$ cat src/rtl/foo_handshake_merge_if.sv
// Handshake bundle for foo_handshake_merge: three ready/valid sources and the merged output channel.
// The merge block uses the slave modport; sources and sink use master.
interface foo_handshake_merge_if #(
    parameter int WIDTH = 5
);
    logic             handshake_arr_0_valid;
    logic             handshake_arr_0_ready;
    logic [WIDTH-1:0] handshake_arr_0_data;
    logic             handshake_arr_1_valid;
    logic             handshake_arr_1_ready;
    logic [WIDTH-1:0] handshake_arr_1_data;
    logic             handshake_arr_2_valid;
    logic             handshake_arr_2_ready;
    logic [WIDTH-1:0] handshake_arr_2_data;

    logic             handshake_valid;
    logic             handshake_ready;
    logic [WIDTH-1:0] handshake_data;
    logic [1:0]       handshake_src;

    modport master (
        output handshake_arr_0_valid, handshake_arr_0_data,
        output handshake_arr_1_valid, handshake_arr_1_data,
        output handshake_arr_2_valid, handshake_arr_2_data,
        input  handshake_arr_0_ready, handshake_arr_1_ready, handshake_arr_2_ready,
        input  handshake_valid, handshake_data, handshake_src,
        output handshake_ready
    );

    modport slave (
        input  handshake_arr_0_valid, handshake_arr_0_data,
        input  handshake_arr_1_valid, handshake_arr_1_data,
        input  handshake_arr_2_valid, handshake_arr_2_data,
        output handshake_arr_0_ready, handshake_arr_1_ready, handshake_arr_2_ready,
        output handshake_valid, handshake_data, handshake_src,
        input  handshake_ready
    );
endinterface

$ cat src/rtl/foo_handshake_merge.sv
// Round-robin 3:1 ready/valid merge into a 2-entry output buffer that carries each word's source ID.
// Input readies depend only on registered occupancy, never on the downstream ready.
module foo_handshake_merge #(
    parameter int WIDTH = 5
) (
    input  logic                  CLK,
    input  logic                  RESET,
    foo_handshake_merge_if.slave  hs,
    output logic [7:0]            xfer_count
);

    logic [1:0]       count;
    logic [1:0]       ptr;
    logic [1:0]       winner;
    logic [2:0]       valid_vec;
    logic             any_valid;
    logic             can_accept;
    logic             push;
    logic             pop;
    logic [WIDTH-1:0] win_data;
    logic [WIDTH-1:0] data_q [2];
    logic [1:0]       src_q  [2];

    always_comb begin
        valid_vec  = {hs.handshake_arr_2_valid, hs.handshake_arr_1_valid, hs.handshake_arr_0_valid};
        any_valid  = |valid_vec;
        can_accept = (count < 2'd2) && !RESET;
        push       = any_valid && can_accept;
        pop        = (count != 2'd0) && hs.handshake_ready;
    end

    // Scan ptr, ptr+1, ptr+2 (mod 3) and take the first valid source.
    always_comb begin
        logic [2:0] sum;
        logic       found;
        winner = 2'd0;
        sum    = 3'd0;
        found  = 1'b0;
        for (int k = 0; k < 3; k++) begin
            sum = {1'b0, ptr} + 3'(k);
            if (sum > 3'd2) sum = sum - 3'd3;
            if (!found && valid_vec[sum[1:0]]) begin
                winner = sum[1:0];
                found  = 1'b1;
            end
        end
    end

    always_comb begin
        case (winner)
            2'd1:    win_data = hs.handshake_arr_1_data;
            2'd2:    win_data = hs.handshake_arr_2_data;
            default: win_data = hs.handshake_arr_0_data;
        endcase
        hs.handshake_arr_0_ready = push && (winner == 2'd0);
        hs.handshake_arr_1_ready = push && (winner == 2'd1);
        hs.handshake_arr_2_ready = push && (winner == 2'd2);
        hs.handshake_valid       = (count != 2'd0);
        hs.handshake_data        = data_q[0];
        hs.handshake_src         = src_q[0];
    end

    // Entry 0 is the head; it is only overwritten by a push into an empty
    // slot or by a shift, so the head holds its last value when drained.
    always_ff @(posedge CLK) begin
        if (RESET) begin
            count      <= 2'd0;
            ptr        <= 2'd0;
            xfer_count <= 8'd0;
            data_q[0]  <= '0;
            data_q[1]  <= '0;
            src_q[0]   <= 2'd0;
            src_q[1]   <= 2'd0;
        end else begin
            if (push) begin
                ptr <= (winner == 2'd2) ? 2'd0 : winner + 2'd1;
            end
            if (pop) begin
                xfer_count <= xfer_count + 8'd1;
            end
            case ({push, pop})
                2'b10: begin
                    if (count == 2'd0) begin
                        data_q[0] <= win_data;
                        src_q[0]  <= winner;
                    end else begin
                        data_q[1] <= win_data;
                        src_q[1]  <= winner;
                    end
                    count <= count + 2'd1;
                end
                2'b01: begin
                    if (count == 2'd2) begin
                        data_q[0] <= data_q[1];
                        src_q[0]  <= src_q[1];
                    end
                    count <= count - 2'd1;
                end
                2'b11: begin
                    data_q[0] <= win_data;
                    src_q[0]  <= winner;
                end
                default: ;
            endcase
        end
    end

endmodule

$ cat src/flat_wrapper.sv
// flat-port wrapper written by rule: the top's interface ports become plain ports
module foo_handshake_merge_flat 
#(
    parameter int WIDTH = 5
)
  (CLK, RESET, xfer_count, hs_handshake_arr_0_valid, hs_handshake_arr_0_data, hs_handshake_arr_1_valid, hs_handshake_arr_1_data, hs_handshake_arr_2_valid, hs_handshake_arr_2_data, hs_handshake_arr_0_ready, hs_handshake_arr_1_ready, hs_handshake_arr_2_ready, hs_handshake_valid, hs_handshake_data, hs_handshake_src, hs_handshake_ready);
  foo_handshake_merge_if #(.WIDTH(WIDTH)) hs_i ();
  input  logic CLK;
  input  logic RESET;
  output logic [7:0] xfer_count;
  input wire logic [$bits(hs_i.handshake_arr_0_valid)-1:0] hs_handshake_arr_0_valid;
  input wire logic [$bits(hs_i.handshake_arr_0_data)-1:0] hs_handshake_arr_0_data;
  input wire logic [$bits(hs_i.handshake_arr_1_valid)-1:0] hs_handshake_arr_1_valid;
  input wire logic [$bits(hs_i.handshake_arr_1_data)-1:0] hs_handshake_arr_1_data;
  input wire logic [$bits(hs_i.handshake_arr_2_valid)-1:0] hs_handshake_arr_2_valid;
  input wire logic [$bits(hs_i.handshake_arr_2_data)-1:0] hs_handshake_arr_2_data;
  output wire logic [$bits(hs_i.handshake_arr_0_ready)-1:0] hs_handshake_arr_0_ready;
  output wire logic [$bits(hs_i.handshake_arr_1_ready)-1:0] hs_handshake_arr_1_ready;
  output wire logic [$bits(hs_i.handshake_arr_2_ready)-1:0] hs_handshake_arr_2_ready;
  output wire logic [$bits(hs_i.handshake_valid)-1:0] hs_handshake_valid;
  output wire logic [$bits(hs_i.handshake_data)-1:0] hs_handshake_data;
  output wire logic [$bits(hs_i.handshake_src)-1:0] hs_handshake_src;
  input wire logic [$bits(hs_i.handshake_ready)-1:0] hs_handshake_ready;
  assign hs_i.handshake_arr_0_valid = hs_handshake_arr_0_valid;
  assign hs_i.handshake_arr_0_data = hs_handshake_arr_0_data;
  assign hs_i.handshake_arr_1_valid = hs_handshake_arr_1_valid;
  assign hs_i.handshake_arr_1_data = hs_handshake_arr_1_data;
  assign hs_i.handshake_arr_2_valid = hs_handshake_arr_2_valid;
  assign hs_i.handshake_arr_2_data = hs_handshake_arr_2_data;
  assign hs_handshake_arr_0_ready = hs_i.handshake_arr_0_ready;
  assign hs_handshake_arr_1_ready = hs_i.handshake_arr_1_ready;
  assign hs_handshake_arr_2_ready = hs_i.handshake_arr_2_ready;
  assign hs_handshake_valid = hs_i.handshake_valid;
  assign hs_handshake_data = hs_i.handshake_data;
  assign hs_handshake_src = hs_i.handshake_src;
  assign hs_i.handshake_ready = hs_handshake_ready;
  foo_handshake_merge #(.WIDTH(WIDTH)) u_core (.CLK(CLK), .RESET(RESET), .hs(hs_i), .xfer_count(xfer_count));
endmodule
$ cat config.mk
export PLATFORM = asap7
export DESIGN_NAME = foo_handshake_merge_flat
export DESIGN_NICKNAME = d
export VERILOG_FILES = /design/src/rtl/foo_handshake_merge_if.sv /design/src/rtl/foo_handshake_merge.sv /design/src/flat_wrapper.sv
export SDC_FILE = /design/constraint.sdc
export NUM_CORES = 1
export LEC_CHECK = 0
export BUFFER_PORTS_ARGS = -buffer_cell BUFx2_ASAP7_75t_R
export CORE_MARGIN = 1.2
export CORE_UTILIZATION = 50
export CORNER = BC
export CTS_CLUSTER_DIAMETER = 10
export DETAILED_ROUTE_END_ITERATION = 12
export GPL_TIMING_DRIVEN = 0
export PLACE_DENSITY_LB_ADDON = 0.1
export SYNTH_ARGS = -nofsm -noshare
export SYNTH_HDL_FRONTEND = slang
export SYNTH_SLANG_ARGS = --single-unit
$ cat constraint.sdc
# times in ps, capacitances in fF
create_clock -name CLK -period 230 [get_ports CLK]
set_input_delay 46 -clock CLK [delete_from_list [all_inputs] [get_ports CLK]]
set_output_delay 46 -clock CLK [all_outputs]
set_load 1 [all_outputs]
# ---- Word level (Yosys, flattened, before mapping)
# Memories as Yosys holds them, arrays and structs flattened.
# Index checks and enable logic that the tools add are counted.
dict set report op_classes {
  n_addsub 9
  magnitude_cmp 7
  eq_ne 6
  n_mux 42
  bitwise 8
  n_reduce_logical 16
}
# operator count
set op_table {}
lappend op_table {{$mux 1} 22}
lappend op_table {{$mux 2} 11}
lappend op_table {{$mux 5} 4}
lappend op_table {{$pmux 5 s2} 1}
lappend op_table {{$lt 2x3->1 const B} 3}
lappend op_table {{$add 8x1->8 const B} 1}
lappend op_table {{$eq 2x2->1 const B} 4}
lappend op_table {{$logic_and 1x1->1} 8}
lappend op_table {{$or 1x1->1} 8}
lappend op_table {{$bmux 1 s2} 3}
lappend op_table {{$gt 3x2->1 const B} 2}
lappend op_table {{$sub 2x2->2 const B} 3}
lappend op_table {{$add 2x1->2 const B} 2}
lappend op_table {{$eq 2x1->1 const B} 2}
lappend op_table {{$logic_not 2->1} 2}
lappend op_table {{$pmux 2 s2} 1}
lappend op_table {{$reduce_bool 2->1} 2}
lappend op_table {{$add 2x1->3 const B} 1}
lappend op_table {{$add 2x2->3 const B} 1}
lappend op_table {{$logic_not 1->1} 3}
lappend op_table {{$reduce_or 3->1} 1}
lappend op_table {{$gt 2x2->1 const B} 1}
lappend op_table {{$lt 2x2->1 const B} 1}
lappend op_table {{$sub 2x1->2 const B} 1}
dict set report totals {
  reg_bits 12
  ram_bits 14
  input_bits 21
  out_inout_bits 19
  word_cells 93
  memories 2
}
# name depth width rd rd_clocked_by_memory_dff write_ports line_no
set mem_list {}
lappend mem_list {u_core.data_q 2 5 2 0 2 foo_handshake_merge.sv:21} ;# logic [WIDTH-1:0] data_q [2];
lappend mem_list {u_core.src_q 2 2 2 0 2 foo_handshake_merge.sv:22} ;# logic [1:0] src_q [2];

# ---- Longest topological paths before layout
# Gate-level depths: netlist of run 1.
dict set report logic_depth {
  ltp_word 16
  mapped_depth 7
  ltp_nobuf 5
}

# ---- Least setup slack after synthesis of run 1
# Ideal clock, no wire load.
dict set report synth_timing {
  path_type {input port to output port}
  startpoint {in hs_handshake_arr_2_valid}
  endpoint {out hs_handshake_arr_0_ready}
  arrival_ps 150.5
  required_ps 184.0
  slack_ps 33.5
  stages 6
  path_buffers 2
  path_cell_list {BUFx2 INVx1 OR3x1 AO32x1 BUFx2 AND2x2}
}
dict set report synth_between {
  elab_chain_cells 11
}
# element line_no
set synth_lines {}
lappend synth_lines {{start, declared} flat_wrapper.sv:15} ;# input wire logic [$bits(hs_i.handshake_arr_2_valid)-1:0] hs_handshake_arr_2_valid;
lappend synth_lines {{$bmux 1 s2} foo_handshake_merge.sv:42} ;# if (!found && valid_vec[sum[1:0]]) begin
lappend synth_lines {{$mux 1 (implied by the code)} foo_handshake_merge.sv:42}
lappend synth_lines {{$mux 1} foo_handshake_merge.sv:42}
lappend synth_lines {{$logic_not 1->1} foo_handshake_merge.sv:42}
lappend synth_lines {{$logic_and 1x1->1} foo_handshake_merge.sv:42}
lappend synth_lines {{$mux 1} foo_handshake_merge.sv:42}
lappend synth_lines {{$logic_not 1->1} foo_handshake_merge.sv:42}
lappend synth_lines {{$logic_and 1x1->1} foo_handshake_merge.sv:42}
lappend synth_lines {{$mux 2} foo_handshake_merge.sv:42}
lappend synth_lines {{$logic_not 2->1} foo_handshake_merge.sv:55} ;# hs.handshake_arr_0_ready = push && (winner == 2'd0);
lappend synth_lines {{$logic_and 1x1->1 *} foo_handshake_merge.sv:55}
lappend synth_lines {{end, declared} flat_wrapper.sv:17} ;# output wire logic [$bits(hs_i.handshake_arr_0_ready)-1:0] hs_handshake_arr_0_ready;
# Every way passes the cells marked *; elsewhere a longest branch is shown, timed or not. The select of a mux whose other input is x is not followed.

# ---- Worst setup path after layout of run 1
dict set report layout_timing {
  startpoint {reg u_core.ptr[0]}
  endpoint {out hs_handshake_arr_2_ready}
}
dict set report layout_between {
  elab_chain_cells 13
}
# element line_no
set layout_lines {}
lappend layout_lines {{start, declared} foo_handshake_merge.sv:13} ;# logic [1:0] ptr;
lappend layout_lines {{start signal, assigned} foo_handshake_merge.sv:76} ;# ptr <= (winner == 2'd2) ? 2'd0 : winner + 2'd1;
lappend layout_lines {{branches (longest 10 deep; another with $add 2x1->3)} n/a}
lappend layout_lines {{$mux 2 *} foo_handshake_merge.sv:42}
lappend layout_lines {{$eq 2x2->1 *} foo_handshake_merge.sv:57} ;# hs.handshake_arr_2_ready = push && (winner == 2'd2);
lappend layout_lines {{$logic_and 1x1->1 *} foo_handshake_merge.sv:57}
lappend layout_lines {{end, declared} flat_wrapper.sv:19} ;# output wire logic [$bits(hs_i.handshake_arr_2_ready)-1:0] hs_handshake_arr_2_ready;
# Mark *: on every way between the ends. The select of a mux whose other input is x is not followed.

==> run_results.csv, run 1 <==
group,metric,value,unit
detailed_routing,ant_nets,0,
critical_path,crit_fanout,6,
critical_path,startpoint_type,"flop",
critical_path,cp_num_cells,5,
timing,tightest_slew,45.4,ps
floorplan,die_h,8.70,um
final_layout,antenna_cells,0,
worst_hold_path,min_path_cells,2,
final_layout,drive_above_1_share,41.6,%
timing,finalCritPeriodShare,97.0,%
timing,hold_violations,0,
synthesis,synth_cell_types,26,
clock_network,cts_tree,"built",
synthesis,ys_seq_elements,26,
critical_path,cp.required,184,ps
floorplan,die-width,8.70,um
detailed_routing,drt_iter0_markers,19,
floorplan,dieArea,75.7,sq um
job,cap_violations,0,
critical_path,max_stage_delay,45,ps
floorplan,start_util,53.8,%
detailed_routing,routed_wl,389,um
floorplan,coreArea,36.9,sq um
clock_network,clock_latency,38,ps
global_routing,grt_first_pass_wirelength,654,um
outcome,status,"finished, final reports clean",
detailed_routing,post-route-drc-count,0,
final_layout,fin_nets,219,
place,place_ws,-0.549,ps
timing,relSlewSlack,85.8,%
critical_path,crit_buf_inv,2,
place,io_buffers,38,
place,dpl.hpwl,310,um
clock_network,clock-sinks,26,
timing,final_max_slew_viol_count,0,
synthesis,synthesis.area,19.9,sq um
pwr,leakage,14.4,nW
critical_path,slowest_stage,"DFFHQNx1",
timing,skew,4.22,ps
detailed_routing,first_pass_iters,2,
timing,rsz0062_at_grt,"no",
global_routing,grt_max_degree,16,
detailed_routing,num_vias,1546,
timing,period_needed,223,ps
pwr,ir_drop,0.00440,V
detailed_routing,post_drt_wl_per_cell,1.61,um
global_routing,overflow,0,
critical_path,critPathTopFamily,"simple AND/OR/NAND/NOR gates",
detailed_routing,routed_via_density,6.41,
floorplan,row_count,22,
synthesis,syn_nets,174,
timing,setup_viol,0,
synthesis,avgSynthCellArea,0.130,sq um
final_layout,syn2layout_area_growth,23.1,%
synthesis,yosysSeqAreaShare,38.2,%
floorplan,num_io_pins,40,
critical_path,path_cells,"INVx2 > AND3x2 > OR2x2 > AND3x1 > BUFx2",
clock_network,root_buffer,"BUFx2",
final_layout,final_cells,241,
place,globalplace.congestion,0.533,
pwr,power.density,15100,nW/um^2
worst_hold_path,min_path_type,"in2reg",
critical_path,arrival,177,ps
place,dp_cells,235,
critical_path,rr_worst_depth,5,
timing,timing.final.ws_setup,6.85,ps
synthesis,synth_cells,153,
global_routing,grt_pass1_vias,1471,
timing,clock.fmax,4480,MHz
clock_network,h-tree-depth,1,
global_routing,grtUsageTotal,6.51,%
final_layout,multi_input_area,10.5,sq um
final_layout,register_area,7.58,sq um
critical_path,crit_type,"reg2out",
synthesis,ys_warn_count,1,
clock_network,clk_path_buf_depth,2,
final_layout,num-fill-cells,232,
clock_network,clk_pin_slew,35,ps
clock_network,cts_inserted_buffers,3,
critical_path,cp-end-kind,"output pin",
[synth_stat cells]
library cell	number	area share (%)
AND2x4	2	1.5
XNOR2x1	1	0.88
OAI22x1	1	0.73
AND2x2	6	2.6
AND3x1	9	4.0
OR5x1	2	1.2
BUFx6f	1	0.73
OR2x2	2	0.88
AOI221x1	6	6.2
XNOR2x2	2	1.6
AO21x1	8	3.5
OAI21x1	11	6.5
OR3x1	10	4.4
BUFx2	6	2.2
OR4x1	3	1.5
OA211x2	9	5.3
AO22x1	1	0.66
AOI21x1	2	1.2
NAND2x2	1	0.73
NOR2x1	2	0.88
OA22x2	5	3.7
INVx1	27	5.9
DFFHQNx1	26	38
AO32x1	4	2.3
NAND2x1	5	2.2
OA21x2	1	0.51
[worst register-to-register path, stage delays in order, from the launching register on]
cell      delay [ps]
DFFHQNx1          57
AND2x4            23
OR5x1             45
OR5x1             44
XNOR2x1           13
AND2x4            15
[report_power, final]
group	leakage, nW	switching [W]	internal, W
Sequential	4.24	0.00000915	0.000188
Clock	0.179	0.0000548	0.0000206
Combinational	9.97	0.0000497	0.0000480
[layout make-up]
cell class | instances | area share, %
Inverter | 27 | 4.89
Timing Repair Buffer | 41 | 12.4
Multi-Input combinational cell | 93 | 43.1
Tap cell | 44 | 5.25
Clock buffer | 3 | 0.895
Clock inverter | 1 | 0.298
Buffer | 6 | 2.09
Sequential cell | 26 | 31.0
[flip-flops by register name (all words and copies together), names as in the netlist]
name,flops
u_core.ptr,2
u_core.xfer_count,8
u_core.data_q,10
u_core.src_q,4
u_core.count,2
[per-stage QoR]
| stage | setup TNS, ps | total power, W | hold slack, ps | utilization [%] | instance area [sq um] |
|---|---|---|---|---|---|
| global placement | 0 | 0.000297 | 38.4 | 64.8 | 23.9 |
| finish | 0 | 0.000370 | 20.9 | 66.2 | 24.4 |
| CTS | 0 | 0.000372 | 20.4 | 66.2 | 24.4 |
| global route | 0 | 0.000382 | 20.6 | 66.2 | 24.4 |
| detailed placement | -0.612 | 0.000298 | 39.0 | 64.8 | 23.9 |
| floorplan | 0 | 0.000272 | 37.0 | - | 19.9 |
[worst paths after layout]
kind                        startpoint                  endpoint  slack, ps
hold / removal                   RESET           u_core.count[1]         21
setup reg to reg       u_core.count[0]      u_core.xfer_count[7]         29
hold reg to reg   u_core.xfer_count[6]      u_core.xfer_count[6]         41
setup / recovery         u_core.ptr[0]  hs_handshake_arr_2_ready          7
[cells in the final DEF, fill, tap and decap left out, types with 2 or more instances in the layout]
master,synthesis,routed
AND2x2,6,6
AND2x4,2,2
AND3x1,9,8
AO21x1,8,8
AO32x1,4,3
AOI21x1,2,2
AOI221x1,6,6
BUFx2,6,46
BUFx3,0,3
DFFHQNx1,26,26
INVx1,27,26
NAND2x1,5,5
NOR2x1,2,2
OA211x2,9,9
OA22x2,5,5
OAI21x1,11,11
OR2x2,2,2
OR3x1,10,10
OR4x1,3,3
OR5x1,2,2
XNOR2x2,2,2
[cell families (layout without fill, tap and decap cells)]
kind of cell    after synthesis  in the layout  synth area share (%)
compound gates               48             48                  30.5
flops                        26             26                  38.2
simple gates                 42             42                  19.9
buf+inv                      34             78                  8.88
xor+xnor                      3              3                  2.50
[per-layer routing]
metal	global-route usage, %	part of all wire (%)	vias up	routed length (um)
M7	0	0	-	0
M2	14.1	38	793	146
M1	-	-	626	-
M5	3.18	6.9	0	27
M3	12.5	46	100	179
M4	1.98	9.3	27	36
M6	0	0	0	0
[timing repair]
action / CTS / global route
gates resized for setup: 2 / 1
pin swaps: 1 / 0
setup endpoints to repair: 3 / 1
hold buffers: 0 / 0
setup buffers: 3 / 0
No activity file was read; power rests on OpenSTA's default activity.
==> run 2: changes to the inputs <==
--- a/config.mk
+++ b/config.mk
@@ -6,11 +6,13 @@
 export NUM_CORES = 1
 export LEC_CHECK = 0
 export BUFFER_PORTS_ARGS = -buffer_cell BUFx2_ASAP7_75t_R
-export CORE_MARGIN = 1.2
+export CORE_MARGIN = 1
 export CORE_UTILIZATION = 50
 export CORNER = BC
+export CTS_BUF_LIST = BUFx2_ASAP7_75t_R BUFx4_ASAP7_75t_R BUFx8_ASAP7_75t_R
 export CTS_CLUSTER_DIAMETER = 10
 export DETAILED_ROUTE_END_ITERATION = 12
+export GPL_ROUTABILITY_DRIVEN = 0
 export GPL_TIMING_DRIVEN = 0
 export PLACE_DENSITY_LB_ADDON = 0.1
 export SYNTH_ARGS = -nofsm -noshare
==> run 2 against run 1 <==
Non-clock buffer count rose by 4. Highest routed layer unchanged. Largest power group unchanged. Worst hold slack improved by 0.55 ps. Sequential share of layout area fell by 0.45 points. Wire length rose by 5.7%.
==> run_results.csv, run 2 (synthesis results as in run 1) <==
group,metric,value,unit
timing,finalCritPeriodShare,98.0,%
final_layout,fin_nets,223,
critical_path,crit_fanout,5,
timing,tightest_slew,43.9,ps
detailed_routing,num_vias,1590,
final_layout,syn2layout_area_growth,25.1,%
floorplan,dieArea,68.9,sq um
clock_network,clock-sinks,26,
critical_path,crit_start,"u_core.ptr[0]",
timing,relSlewSlack,86.3,%
timing,rsz0062_at_grt,"no",
pwr,ir_drop,0.00503,V
final_layout,final_common_cell,"BUFx2",
critical_path,arrival,179,ps
global_routing,grtUsageTotal,7.69,%
detailed_routing,first_pass_iters,2,
global_routing,grt_max_degree,16,
final_layout,largest_register,"u_core.data_q",
floorplan,num_io_pins,40,
pwr,leakage,14.7,nW
detailed_routing,post_drt_wl_per_cell,1.66,um
final_layout,num-fill-cells,227,
clock_network,cts_hold_repair.buffers,0,
critical_path,reg2reg_from,"u_core.count[0]",
final_layout,multi_input_area,10.5,sq um
timing,hold_violations,0,
detailed_routing,post-route-drc-count,0,
floorplan,die_h,8.30,um
global_routing,overflow,0,
critical_path,crit_type,"reg2out",
clock_network,clock_latency,38,ps
clock_network,clk_path_buf_depth,2,
final_layout,register_area,7.60,sq um
floorplan,row_count,23,
detailed_routing,routed_wl,411,um
worst_hold_path,min-delay-start,"RESET",
final_layout,mostFrequentLayoutCells,"46 x BUFx2, 26 x INVx1, 25 x DFFHQNx1, 11 x OAI21x1, 10 x OR3x1",
timing,setup_viol,0,
final_layout,top_regs,"u_core.data_q (10), u_core.xfer_count (8), u_core.src_q (4)",
clock_network,h-tree-depth,1,
detailed_routing,routed_via_density,6.44,
clock_network,root_buffer,"BUFx2",
clock_network,clk_pin_slew,34,ps
critical_path,cp.required,184,ps
worst_hold_path,min_path_type,"in2reg",
place,io_buffers,38,
global_routing,grt_pass1_vias,1574,
final_layout,antenna_cells,0,
job,cap_violations,0,
global_routing,grt_first_pass_wirelength,674,um
final_layout,design_area,24.8,sq um
floorplan,die-width,8.30,um
floorplan,coreArea,38.9,sq um
floorplan,start_util,51.1,%
detailed_routing,ant_nets,0,
timing,skew,2.91,ps
pwr,power.density,15200,nW/um^2
critical_path,startpoint_type,"flop",
timing,clock.fmax,4440,MHz
clock_network,cts_inserted_buffers,3,
detailed_routing,drt_iter0_markers,52,
clock_network,cts_tree,"built",
final_layout,largest_reg_flops,10,
critical_path,cp-end-kind,"output pin",
timing,period_needed,225,ps
timing,finalHoldWorstSlack,21.5,ps
timing,final_max_slew_viol_count,0,
outcome,status,"finished, final reports clean",
place,dpl.hpwl,313,um
place,place_area,24.0,sq um
final_layout,drive_above_1_share,42.8,%
run 2: changes by cell type in the layout (fill, tap and decap cells not counted), sizes merged:
cell	delta
BUF	+4
run 2: where the power goes:
| part | internal, W | total [W] | switching [W] |
|---|---|---|---|
| clock network | 0.0000206 | 0.0000763 | 0.0000557 |
| logic | 0.0000514 | 0.000103 | 0.0000517 |
| registers | 0.000188 | 0.000197 | 0.00000919 |
| total | 0.000260 | 0.000377 | 0.000117 |
run 2: through the flow:
step	power (W)	util (%)	worst slack [ps]	setup TNS (ps)	std cells
after floorplan	0.000272	-	33.5	0	153
final	0.000377	63.9	4.59	0	247
after detailed placement	0.000299	61.6	-3.21	-4.36	237
after global routing	0.000386	63.9	0.0414	0	247
after CTS	0.000377	63.8	0.407	0	247
after global placement	0.000297	61.6	-1.33	-1.33	237
run 2: worst paths after layout:
path	end	cells past startpoint	slack, ps
worst max-delay path	hs_handshake_arr_0_ready	6	5
worst min-delay path	u_core.count[1]	2	21
worst max register to register	u_core.xfer_count[7]	5	27
worst min register to register	u_core.xfer_count[6]	1	40
run 2: per-layer routing:
layer	track usage (%)	part of all wire, %	wire (um)	up-vias
M7	0	0	0	-
M6	0	0	0	0
M5	3.46	5.6	23	0
M1	-	-	-	634
M3	15.2	48	198	96
M4	2.26	9.0	37	24
M2	16.7	37	152	836
run 2: worst max-delay path, cell delays in order (launching register included):
cell and delay [ps]:
DFFHQNx1 46, INVx2 12, OR3x1 21, AO32x1 21
BUFx3 14, AND2x2 14, BUFx2 13
run 2: timing repair:
item,in CTS,in global routing
pin swaps,1,0
hold endpoints to repair,0,0
setup endpoints to repair,3,1
setup buffers,6,0
gates resized for setup,3,1
run 2: area by class of cell:
| cell class | count | area share [%] |
|---|---|---|
| multi-input combinational | 93 | 42.4 |
| sequential | 26 | 30.6 |
| clock buffer | 3 | 0.880 |
| buffer | 7 | 2.41 |
| inverter | 27 | 4.81 |
| tap | 46 | 5.40 |
| timing repair buffer | 44 | 13.3 |
| clock inverter | 1 | 0.293 |
==> run 3: changes to the inputs <==
--- a/config.mk
+++ b/config.mk
@@ -5,7 +5,7 @@
 export SDC_FILE = /design/constraint.sdc
 export NUM_CORES = 1
 export LEC_CHECK = 0
-export BUFFER_PORTS_ARGS = -buffer_cell BUFx2_ASAP7_75t_R
+export BUFFER_PORTS_ARGS = -buffer_cell BUFx4_ASAP7_75t_R
 export CORE_MARGIN = 1
 export CORE_UTILIZATION = 50
 export CORNER = BC
==> run 3 against run 2 <==
First-iteration DRC count is 67% lower. Cell area up 4.9%. Worst hold slack improved by 0.53 ps. Setup slack better by 2.0 ps. Critical path type unchanged. Largest power group unchanged. Die area stayed put.
==> run_results.csv, run 3 (synthesis results as in run 1) <==
group,metric,value,unit
floorplan,start_util,51.1,%
global_routing,grt_first_pass_wirelength,685,um
timing,tns,0,ps
floorplan,coreArea,38.9,sq um
global_routing,use_m3,14.9,%
final_layout,largest_register,"u_core.data_q",
timing,skew,3.25,ps
clock_network,cts_inserted_buffers,3,
final_layout,drive_above_1_share,42.8,%
timing,period_needed,223,ps
global_routing,grt_busiest_layer,"M2",
timing,clock.fmax,4480,MHz
critical_path,crit_fanout,9,
final_layout,syn2layout_area_growth,31.2,%
timing,finalHoldWorstSlack,22.0,ps
timing,final_max_slew_viol_count,0,
detailed_routing,drt_iter0_markers,17,
pwr,leakage,16.1,nW
detailed_routing,post_drt_wl_per_cell,1.69,um
clock_network,clk_path_buf_depth,2,
clock_network,clock_latency,38,ps
global_routing,grt_max_degree,16,
detailed_routing,first_pass_iters,3,
critical_path,cp.required,184,ps
detailed_routing,routed_wl,418,um
global_routing,grtUsageTotal,7.69,%
worst_hold_path,min_path_type,"in2reg",
floorplan,num_io_pins,40,
timing,hold_violations,0,
outcome,status,"finished, final reports clean",
place,place_area,25.1,sq um
critical_path,crit_type,"reg2out",
critical_path,arrival,177,ps
detailed_routing,wl_m4,40,um
pwr,ir_drop,0.00484,V
global_routing,overflow,0,
detailed_routing,drt-m2-wl,156,um
place,io_buffers,38,
detailed_routing,post-route-drc-count,0,
clock_network,root_buffer,"BUFx2",
final_layout,antenna_cells,0,
timing,tightest_slew,48.1,ps
final_layout,final_common_cell,"BUFx4",
global_routing,grt_use_m2,16.7,%
final_layout,fin_nets,223,
clock_network,clk_pin_slew,33,ps
global_routing,use_m4,2.50,%
timing,finalCritPeriodShare,97.1,%
final_layout,top_regs,"u_core.data_q (10), u_core.xfer_count (8), u_core.src_q (4)",
final_layout,mostFrequentLayoutCells,"38 x BUFx4, 26 x INVx1, 25 x DFFHQNx1, 11 x OAI21x1, 10 x OR3x1",
clock_network,clock-sinks,26,
critical_path,cp-end-kind,"output pin",
final_layout,largest_reg_flops,10,
detailed_routing,routed_via_density,6.42,
pwr,power.density,14800,nW/um^2
final_layout,num-fill-cells,206,
floorplan,die-width,8.30,um
detailed_routing,num_vias,1585,
floorplan,dieArea,68.9,sq um
job,cap_violations,0,
timing,setup_viol,0,
floorplan,row_count,23,
clock_network,h-tree-depth,1,
critical_path,startpoint_type,"flop",
clock_network,cts_tree,"built",
final_layout,design_area,26.1,sq um
timing,rsz0062_at_grt,"yes",
floorplan,die_h,8.30,um
global_routing,grt_pass1_vias,1603,
detailed_routing,m3_length,196,um
detailed_routing,ant_nets,0,
timing,relSlewSlack,85.0,%
place,dpl.hpwl,318,um
[run 3: changes by cell type in the layout (fill, tap and decap cells not counted)]
cell	change
BUFx4	+38
AND3x2	-1
AND3x4	+1
BUFx2	-38
[run 3: through the flow]
step           instances  power (W)  utilization, %  setup slack (ps)
3_3_place_gp         237   0.000307            64.5             -9.11
5_1_grt              247   0.000396            67.0            0.0393
4_1_cts              248   0.000387            66.9             0.806
3_5_place_dp         237   0.000309            64.5             -12.6
2_1_floorplan        153   0.000272               -              33.5
6_report             247   0.000386            67.0              6.58
[run 3: where the power goes]
group | internal, W | switching (W)
sequential | 0.000188 | 0.00000901
clock | 0.0000206 | 0.0000549
combinational | 0.0000615 | 0.0000519
[run 3: routing by layer]
metal	part of all wire, %	vias to the layer above
M1	-	634
M2	37	834
M3	47	93
M4	9.6	24
M5	5.7	0
M6	0	0
M7	0	-
[run 3: timing repair]
| item | in CTS | in global routing |
|---|---|---|
| setup buffers | 7 | 0 |
| setup endpoints to repair | 3 | 2 |
| hold buffers | 0 | 0 |
| resized for setup | 3 | 2 |
| gates cloned | 0 | 0 |
| pin swaps | 1 | 2 |
[run 3: worst paths after layout]
check	to	cells after the start	slack, ps	from
worst max-delay path	hs_handshake_arr_2_ready	4	7	u_core.count[1]
worst min-delay path	u_core.count[1]	2	22	RESET
worst max register to register	u_core.xfer_count[7]	5	28	u_core.count[0]
worst min register to register	u_core.xfer_count[6]	1	40	u_core.xfer_count[6]
[run 3: final cells by class]
type                            instances  area, sq um  share of cell area, %
Clock buffer                            3        0.219                  0.839
Sequential cell                        26         7.60                   29.2
Inverter                               27         1.20                   4.59
Buffer                                  6        0.510                   1.96
Tap cell                               46         1.34                   5.15
Multi-Input combinational cell         93         10.6                   40.8
Timing Repair Buffer                   45         4.49                   17.2
Clock inverter                          1       0.0729                  0.280
[run 3: critical path, cell delays in order, from the launching register on]
cell and delay, ps:
DFFHQNx1 43, BUFx6f 17, AND3x1 35, AND3x1 24, BUFx4 18
